<file path="src/rtl/timing_sequencer.sv">
// T-state ring sequencer for the CPU control unit.
// Free-run / single-step modes, HALT freeze, retired-instruction counter.
module timing_sequencer #(
   parameter int         COUNT_W = 8,
   parameter logic [3:0] HALT_OP = 4'b1111
) (
   input  logic               clk,
   input  logic               reset,
   input  logic [3:0]         opcode,
   input  logic               run,
   input  logic               step,
   output logic               t0,
   output logic               t1,
   output logic               t2,
   output logic               t3,
   output logic               t4,
   output logic               t5,
   output logic [2:0]         t_idx,
   output logic               halted,
   output logic               busy,
   output logic               instr_done,
   output logic [COUNT_W-1:0] instr_count
);

   typedef enum logic [1:0] {
      S_IDLE,
      S_RUN,
      S_STEP,
      S_HALT
   } state_e;

   state_e             st_q, st_d;
   logic [5:0]         ring_q, ring_d;
   logic [2:0]         idx_q, idx_d;
   logic               step_q;
   logic               halted_q, halted_d;
   logic               busy_q, busy_d;
   logic               done_q, done_d;
   logic [COUNT_W-1:0] cnt_q, cnt_d;

   logic               is_long;
   logic               is_halt;
   logic               wraps;

   assign is_long = (opcode == 4'b0000) ||
                    (opcode == 4'b0011) ||
                    (opcode == 4'b0100);
   assign is_halt = (opcode == HALT_OP);
   assign wraps   = ring_q[5] |
                    (ring_q[3] & ~is_long & ~is_halt);

   // Next-state: mode transitions, ring advance and retire bookkeeping
   always_comb begin
      st_d   = st_q;
      ring_d = ring_q;
      idx_d  = idx_q;
      done_d = 1'b0;
      cnt_d  = cnt_q;
      unique case (st_q)
         S_IDLE: begin
            ring_d = 6'b000001;
            idx_d  = 3'd0;
            if (run)
               st_d = S_RUN;
            else if (step & ~step_q)
               st_d = S_STEP;
         end
         S_RUN, S_STEP: begin
            if (ring_q[3] && is_halt) begin
               st_d = S_HALT;
            end else if (wraps) begin
               ring_d = 6'b000001;
               idx_d  = 3'd0;
               done_d = 1'b1;
               cnt_d  = cnt_q + 1'b1;
               st_d   = run ? S_RUN : S_IDLE;
            end else begin
               ring_d = {ring_q[4:0], 1'b0};
               idx_d  = idx_q + 3'd1;
            end
         end
         S_HALT: begin
            st_d = S_HALT;
         end
      endcase
      halted_d = (st_d == S_HALT);
      busy_d   = (st_d == S_RUN) || (st_d == S_STEP);
   end

   // State register with synchronous active-low reset
   always_ff @(posedge clk) begin
      if (!reset) begin
         st_q     <= S_IDLE;
         ring_q   <= 6'b000001;
         idx_q    <= 3'd0;
         step_q   <= 1'b0;
         halted_q <= 1'b0;
         busy_q   <= 1'b0;
         done_q   <= 1'b0;
         cnt_q    <= '0;
      end else begin
         st_q     <= st_d;
         ring_q   <= ring_d;
         idx_q    <= idx_d;
         step_q   <= step;
         halted_q <= halted_d;
         busy_q   <= busy_d;
         done_q   <= done_d;
         cnt_q    <= cnt_d;
      end
   end

   assign t0          = ring_q[0];
   assign t1          = ring_q[1];
   assign t2          = ring_q[2];
   assign t3          = ring_q[3];
   assign t4          = ring_q[4];
   assign t5          = ring_q[5];
   assign t_idx       = idx_q;
   assign halted      = halted_q;
   assign busy        = busy_q;
   assign instr_done  = done_q;
   assign instr_count = cnt_q;

endmodule

</file>
<file path="config.mk">
export PLATFORM = ihp-sg13g2
export DESIGN_NAME = timing_sequencer
export DESIGN_NICKNAME = d
export VERILOG_FILES = /design/src/rtl/timing_sequencer.sv
export SDC_FILE = /design/constraint.sdc
export NUM_CORES = 1
export LEC_CHECK = 0
export ABC_CLOCK_PERIOD_IN_PS = 1100
export BUFFER_PORTS_ARGS = -buffer_cell sg13g2_buf_2
export CAP_MARGIN = 20
export CORE_MARGIN = 20
export CORE_UTILIZATION = 57
export CTS_BUF_LIST = sg13g2_buf_4 sg13g2_buf_8
export DETAILED_ROUTE_END_ITERATION = 8
export GPL_ROUTABILITY_DRIVEN = 1
export PLACE_DENSITY = 0.83
export REMOVE_ABC_BUFFERS = 1
export SLEW_MARGIN = 20
export SYNTH_ARGS = -nofsm -noshare
export SYNTH_HDL_FRONTEND = slang
export SYNTH_SLANG_ARGS = --single-unit
</file>
<file path="constraint.sdc">
create_clock -name clk -period 1.1 [get_ports clk]
set_input_delay 0.11 -clock clk [delete_from_list [all_inputs] [get_ports clk]]
set_output_delay 0.11 -clock clk [all_outputs]
set_load 0.005 [all_outputs]
</file>
<file path="ihp-sg13g2_excerpts/config.mk">
# From ihp-sg13g2/config.mk (excerpt)
# A value set with ?= is a default, which the design's own settings replace.
export DONT_USE_CELLS += \
sg13g2_lgcp_1 \
sg13g2_sighold \
sg13g2_slgcp_1 \
sg13g2_dfrbp_2
export IO_PLACER_V ?= Metal2
export IO_PLACER_H ?= Metal3
export MIN_ROUTING_LAYER    ?= Metal2
export MAX_ROUTING_LAYER    ?= Metal5
</file>
<file path="ihp-sg13g2_excerpts/tech.lef">
# From ihp-sg13g2/lef/sg13g2_tech.lef (excerpt)
LAYER Metal1
  TYPE ROUTING ;
  DIRECTION HORIZONTAL ;
  PITCH 0.42 ;
  WIDTH 0.16 ;
END Metal1
LAYER Metal2
  TYPE ROUTING ;
  DIRECTION VERTICAL ;
  PITCH 0.48 ;
  WIDTH 0.20 ;
END Metal2
LAYER Metal3
  TYPE ROUTING ;
  DIRECTION HORIZONTAL ;
  PITCH 0.42 ;
  WIDTH 0.20 ;
END Metal3
LAYER Metal4
  TYPE ROUTING ;
  DIRECTION VERTICAL ;
  PITCH 0.48 ;
  WIDTH 0.20 ;
END Metal4
LAYER Metal5
  TYPE ROUTING ;
  DIRECTION HORIZONTAL ;
  PITCH 0.42 ;
  WIDTH 0.20 ;
END Metal5
# From ihp-sg13g2/lef/sg13g2_stdcell.lef (excerpt)
SITE CoreSite
  CLASS CORE ;
  SIZE 0.48 BY 3.78 ;
END CoreSite
</file>
<file path="ihp-sg13g2_excerpts/setRC.tcl">
# From ihp-sg13g2/setRC.tcl (excerpt)
# Resistance in kohm and capacitance in pF, per um of wire. Final timing uses extracted values instead.
set_layer_rc -layer Metal2 -resistance 2.53519E-03 -capacitance 1.69121E-04
set_layer_rc -layer Metal3 -resistance 1.54329E-03 -capacitance 1.82832E-04
set_layer_rc -layer Metal4 -resistance 6.31424E-04 -capacitance 1.66454E-04
set_layer_rc -layer Metal5 -resistance 6.84051E-04 -capacitance 8.57431E-05
set_wire_rc -signal -resistance 2.07259E-03 -capacitance 1.73072E-04
set_wire_rc -clock -resistance 2.48603E-03 -capacitance 1.44812E-04
</file>
<file path="ihp-sg13g2_excerpts/cells.lib">
/* Parts of the Liberty data used for synthesis and timing (excerpt, values as in the source). It
   holds, for a selection of cell families, the type with the most instances after synthesis. Some
   cells of the worst setup path after synthesis are included. Some of that path's arcs have their
   delay table, with only the index points near the path's slews and loads. Where several tables fit
   an arc's edges, the slowest sets its delay; tables that set no delay on this path are left out.
   Further tables are examples, with their first few index points only. Everything else is left out.
   */
/* ihp-sg13g2/lib/sg13g2_stdcell_typ_1p20V_25C.lib */
library (sg13g2_stdcell_typ_1p20V_25C) {
  delay_model : table_lookup;
  capacitive_load_unit (1,pf);
  leakage_power_unit : "1pW";
  time_unit : "1ns";
  voltage_unit : "1V";
  nom_temperature : 25;
  nom_voltage : 1.2;
  operating_conditions (sg13g2_stdcell_typ_1p20V_25C) {
    process : 1;
    temperature : 25;
    voltage : 1.2;
  }
  power_lut_template (POWER_7x7ds1) {
    variable_1 : input_transition_time;
    variable_2 : total_output_net_capacitance;
  }
  lu_table_template (TIMING_DELAY_7x7ds1) {
    variable_1 : input_net_transition;
    variable_2 : total_output_net_capacitance;
  }
  power_lut_template (passive_POWER_7x1ds1) {
    variable_1 : input_transition_time;
  }
  cell (sg13g2_buf_8) {
    area : 23.5872;
    pin (X) {
      direction : "output";
      function : "A";
      timing () {
        related_pin : "A";
        timing_sense : positive_unate;
        timing_type : combinational;
        cell_fall (TIMING_DELAY_7x7ds1) {
          index_1 ("0.0186, 0.0966");
          index_2 ("0.001, 0.1872, 0.312");
          values ( \
            "0.0630408, 0.128584, 0.164302", \
            "0.100198, 0.166951, 0.202729" \
          );
        }
      }
    }
    pin (A) {
      direction : "input";
      capacitance : 0.00856578;
    }
  }
  cell (sg13g2_dfrbpq_1) {
    area : 48.9888;
    cell_leakage_power : 510.516;
    pin (Q) {
      direction : "output";
      function : "IQ";
    }
    pin (CLK) {
      direction : "input";
      capacitance : 0.00276968;
      internal_power () {
        rise_power (passive_POWER_7x1ds1) {
          index_1 ("0.0186, 0.0966, 0.174");
          values ( \
            "0.0110468, 0.0106605, 0.0106869" \
          );
        }
      }
    }
    pin (D) {
      direction : "input";
      capacitance : 0.00141962;
    }
    pin (RESET_B) {
      direction : "input";
      capacitance : 0.00508666;
    }
    ff (IQ,IQN) {
      clear : "RESET_B'";
      clocked_on : "CLK";
      next_state : "D";
    }
  }
  cell (sg13g2_mux2_1) {
    area : 18.144;
    pin (X) {
      direction : "output";
      function : "(!S*A0)+(S*A1)";
      timing () {
        related_pin : "S";
        timing_sense : negative_unate;
        timing_type : combinational;
        when : "(A0 * !A1)";
        cell_fall (TIMING_DELAY_7x7ds1) {
          index_1 ("0.0966, 0.174, 0.3294");
          index_2 ("0.001, 0.0234");
          values ( \
            "0.171992, 0.237997", \
            "0.193266, 0.259153", \
            "0.223782, 0.289763" \
          );
        }
      }
    }
    pin (A0) {
      direction : "input";
      capacitance : 0.00278055;
    }
    pin (A1) {
      direction : "input";
      capacitance : 0.00288461;
    }
    pin (S) {
      direction : "input";
      capacitance : 0.00505031;
    }
  }
  cell (sg13g2_nand3_1) {
    area : 9.072;
    cell_leakage_power : 87.1848;
    pin (Y) {
      direction : "output";
      function : "!(A*B*C)";
      internal_power () {
        related_pin : "C";
        rise_power (POWER_7x7ds1) {
          index_1 ("0.0186, 0.0966, 0.174");
          index_2 ("0.001, 0.0234");
          values ( \
            "0.00232837, 0.00234017", \
            "0.00211818, 0.00223454", \
            "0.00217747, 0.0021787" \
          );
        }
      }
    }
    pin (A) {
      direction : "input";
      capacitance : 0.00287977;
    }
    pin (B) {
      direction : "input";
      capacitance : 0.00300949;
    }
    pin (C) {
      direction : "input";
      capacitance : 0.00297917;
    }
  }
  cell (sg13g2_nor2_1) {
    area : 7.2576;
    cell_leakage_power : 82.9235;
    pin (Y) {
      direction : "output";
      function : "!(A+B)";
    }
    pin (A) {
      direction : "input";
      capacitance : 0.00304068;
    }
    pin (B) {
      direction : "input";
      capacitance : 0.00291906;
    }
  }
  cell (sg13g2_nor4_2) {
    area : 21.7728;
    pin (Y) {
      direction : "output";
      function : "!(A+B+C+D)";
      timing () {
        related_pin : "C";
        timing_sense : negative_unate;
        timing_type : combinational;
        cell_rise (TIMING_DELAY_7x7ds1) {
          index_1 ("0.0186, 0.0966");
          index_2 ("0.001, 0.0468");
          values ( \
            "0.0914896, 0.366506", \
            "0.115165, 0.392629" \
          );
        }
      }
    }
    pin (A) {
      direction : "input";
      capacitance : 0.00575888;
    }
    pin (B) {
      direction : "input";
      capacitance : 0.00571716;
    }
    pin (C) {
      direction : "input";
      capacitance : 0.00567206;
    }
    pin (D) {
      direction : "input";
      capacitance : 0.00553397;
    }
  }
  cell (sg13g2_or4_1) {
    area : 14.5152;
    pin (X) {
      direction : "output";
      function : "(A+B+C+D)";
      timing () {
        related_pin : "D";
        timing_sense : positive_unate;
        timing_type : combinational;
        cell_fall (TIMING_DELAY_7x7ds1) {
          index_1 ("0.0186, 0.0966");
          index_2 ("0.001, 0.0234");
          values ( \
            "0.140717, 0.227439", \
            "0.166576, 0.253652" \
          );
        }
      }
    }
    pin (A) {
      direction : "input";
      capacitance : 0.00258785;
    }
    pin (B) {
      direction : "input";
      capacitance : 0.00249715;
    }
    pin (C) {
      direction : "input";
      capacitance : 0.00246439;
    }
    pin (D) {
      direction : "input";
      capacitance : 0.00238229;
    }
  }
  cell (sg13g2_xnor2_1) {
    area : 14.5152;
    pin (Y) {
      direction : "output";
      function : "!(A^B)";
      timing () {
        related_pin : "A";
        timing_sense : positive_unate;
        timing_type : combinational;
        when : "B";
        cell_fall (TIMING_DELAY_7x7ds1) {
          index_1 ("0.0186, 0.0966");
          index_2 ("0.001, 0.0234");
          values ( \
            "0.071193, 0.16795", \
            "0.106734, 0.203694" \
          );
        }
      }
    }
    pin (A) {
      direction : "input";
      capacitance : 0.00562179;
    }
    pin (B) {
      direction : "input";
      capacitance : 0.00508831;
    }
  }
}
</file>
======== Use of the excerpt's cells after synthesis ========
instances and area
  library cell                   number  area (um2)
  dfrbpq_1                       23      1,126.7
  nor2_1                         16      116.1
  nand3_1                        13      117.9
  mux2_1                         7       127.0
  nor4_2                         2       43.5
  buf_8                          1       23.6
  or4_1                          1       14.5
  xnor2_1                        1       14.5
  types not in the excerpt (23)  88      865.5
  all cells                      152     2,449.4

======== Cell delays on the worst setup path before layout ========
OpenSTA, ideal clock, no wires.
launch
  path kind ............................... reg2reg
  clock arrival at the launching flip-flop .. 0.0000 ns
arc by arc
  library cell  timing arc  edges         input transition (ns)  fanout  load (pF)  cell delay (ns)
  dfrbpq_1      CLK to Q    rise to fall  0.0000                 1       0.0084     0.1635
  buf_8         A to X      fall to fall  0.0358                 8       0.0261     0.0801
  xnor2_1       A to Y      fall to fall  0.0259                 4       0.0102     0.1143
  or4_1         D to X      fall to fall  0.0799                 1       0.0036     0.1709
  buf_4         A to X      fall to fall  0.0439                 8       0.0260     0.0920
  nor4_2        C to Y      fall to rise  0.0353                 1       0.0051     0.1212
  mux2_1        S to X      rise to fall  0.1178                 1       0.0014     0.1791
at the end point
  arrival time ............................ 0.9212 ns
  data required time ...................... 0.9782 ns
  path slack .............................. 0.0571 ns

==> run metrics <==
leading cell types by count after synthesis 23 x sg13g2_dfrbpq_1, 16 x sg13g2_nor2_1, 13 x sg13g2_nand3_1, 12 x sg13g2_o21ai_1, 10 x sg13g2_inv_1; slew margin rel. a little over 90%; final design utilization 76.5%; Layout area overhead 23.3%; Placement Setup Slack -0.0282 ns; antenna cell count 0; clock latency on the worst-skew pair approximately 0.2 ns; Metal2 Use GR 18.5%; Metal3 wire length approximately 1.8 mm; fin nets between 200 and 250; via count 1204; Netlist cell types 31; CTS tree done; worst-path maximum fanout 8; maximum number of pins on one net before global-route repair 9; Post-Layout Cell Count 220; number of antenna violations at the first check in global routing 0; #FFs+latches synth 23; number of placement rows 16; drt pass-1 iters 4; total Metal4 wirelength after detailed routing roughly 69 µm; endpoints failing hold 0; number of max-slew violations in the final report 0; first-pass GRT wire length 7.68 mm; GRT Resource Usage Total 6.35%; routing usage on Metal3 roughly 8.3%; sort of element at the end of the critical path flip-flop; DRC viols 0; PnR Total Power between 0.0015 and 0.002 W; initial standard-cell utilization of the core between 60 and 70%; number of standard cells after synthesis about 150; number of clock sinks seen by CTS 23; library cell occupying the most area in the post-synthesis netlist sg13g2_dfrbpq_1; cts bufs inserted 5; share of cells above drive strength 1 20.9%; HPWL after DPL between 3 and 4 mm; Synth Warn # 1; Core ar. roughly 3900 µm²; Arr. time, crit path around 1.1 ns; worst setup slack after layout 0.0431 ns; ports placed on the boundary 28; max-fanout violation count 0; routed length per placed instance around 22 µm; die width 106 µm; sum of overflow across all layers after global routing 0; largest cells by area after synthesis sg13g2_dfrbpq_1 46%, sg13g2_mux2_1 5.2%, sg13g2_nand3_1 4.8%; wire length after detailed routing 4.76 mm; cell with the most instances after synthesis sg13g2_dfrbpq_1; final clock skew between 0.007 and 0.008 ns; sequential cell area fraction in the yosys report between 40% and 50%; IR Drop Worst-Case VDD 0.00550 V; Syn Std Cell Area between 2000 and 2500 µm²; actual slew at the worst max-slew pin between 0.2 and 0.25 ns; Die Area 11100 µm²; number of DRC markers after the initial detailed-route iteration 70; data required time of the critical path 1.18 ns; tap cell instance count 0; Max H-tree Level 2; routed length on Metal2 roughly 2.9 mm; status finished clean; leakage power figure 73.4 nW; ANT nets after route 0; kind of launch point of the worst setup path flip-flop; count of input and output buffers 27; power density relative to cell area 586 nW/µm²; min Tclk post-route roughly 1.1 ns; fin crit share between 90 and 100%; Metal4 global-route usage 0%; busiest layer in global routing Metal2; vertical die dimension roughly 110 µm; Max-cap violations 0; number of cells in the design after placement approximately 210; maximum clock rate 946 MHz; routability congestion estimate between 0.4 and 0.5; Avg Inst Size Synth 16.1 µm²; path type of the worst setup path reg2reg; unrepaired setup endpoints after global routing true; CTS root buffer sg13g2_buf_4; number of vias per cell roughly 5.5; number of global-route vias before repair roughly 1300; clock edge transition at the registers on the reported setup and hold paths roughly 0.050 ns; Max clock buf depth 2; Synth top area share between 40% and 50%; leading register cell type out of synthesis sg13g2_dfrbpq_1; # setup viols final 0; Hold Path Class in2reg
==> cells in the final DEF, fill, tap and decap left out, drive strengths merged <==
| master | count |
|---|---|
| mux2 | 7 |
| tiehi | 23 |
| nand4 | 2 |
| a221oi | 4 |
| and3 | 2 |
| and2 | 8 |
| nand3 | 13 |
| nor2b | 2 |
| a21oi | 10 |
| a21o | 2 |
| nand3b | 5 |
| o21ai | 12 |
| nand2 | 3 |
| dfrbpq | 23 |
| or2 | 3 |
| or3 | 5 |
| inv | 11 |
| nor3 | 8 |
| xnor2 | 1 |
| nor4 | 4 |
| buf | 54 |
| nor2 | 16 |
| or4 | 2 |
==> state kept, by name, indices dropped and copies added, names as in the netlist <==
name and cells:
st_q 2, step_q 1, ring_q 6, busy 1
instr_done 1, t_idx 3, halted 1, instr_count 8
==> worst max-delay path, cell delays in order (launching register included) <==
cell and delay, ns:
sg13g2_dfrbpq_1 0.20, sg13g2_nand3_1 0.05, sg13g2_buf_4 0.10, sg13g2_a21oi_2 0.11, sg13g2_buf_8 0.12, sg13g2_nor4_2 0.16, sg13g2_mux2_1 0.19
==> repair_timing <==
action	4_1_cts	5_1_grt
gates resized for setup	3	4
cloned	0	0
hold buffers	0	0
pin swaps	1	6
setup buffers	1	2
endpoints found under the setup margin	4	14
==> cell type report <==
class | count | area [µm²]
repair buffers | 49 | 434
flip-flops and latches | 23 | 1130
inverters | 10 | 54.4
multi-input cells | 109 | 1150
tie cells | 23 | 167
fillers | 179 | 929
clock buffers | 5 | 72.6
clock inverters | 1 | 5.44
==> kinds of logic after synthesis <==
family / count (synthesis) / synth area share, %
compound gates: 28 / 11.8
xor+xnor: 1 / 0.593
buf+inv: 19 / 6.81
flops: 23 / 46.0
mux: 7 / 5.19
other cells: 1 / 0.296
simple gates: 73 / 29.3
==> path summary, 6_finish.rpt <==
| path | cells after the start | from | slack [ns] | end |
|---|---|---|---|---|
| max reg2reg | 6 | ring_q[3] | 0.04 | instr_count[6] |
| max | 6 | ring_q[3] | 0.04 | instr_count[6] |
| min reg2reg | 2 | t_idx[2] | 0.33 | t_idx[2] |
| min | 3 | step | 0.08 | step_q |
==> routing by layer <==
| metal | vias up | share of wire, % |
|---|---|---|
| Metal2 | 519 | 60 |
| Metal4 | 0 | 1.4 |
| Metal1 | 667 | - |
| Metal5 | - | 0 |
| Metal3 | 18 | 38 |
==> where the power goes <==
group          switching, W  internal, W  total [W]
Combinational      0.000131    0.0000886   0.000220
Clock              0.000181     0.000170   0.000352
Sequential        0.0000195      0.00118    0.00120
==> per-stage QoR <==
stage	area [µm²]	hold slack (ns)	setup TNS (ns)
3_5_place_dp	2900	0.282	-0.0282
4_1_cts	2990	0.0792	0
5_1_grt	3020	0.0798	-0.0671
2_1_floorplan	2500	0.192	-0.170
3_3_place_gp	2900	0.276	0
6_report	3020	0.0817	0
No activity file was read; power rests on OpenSTA's default activity.
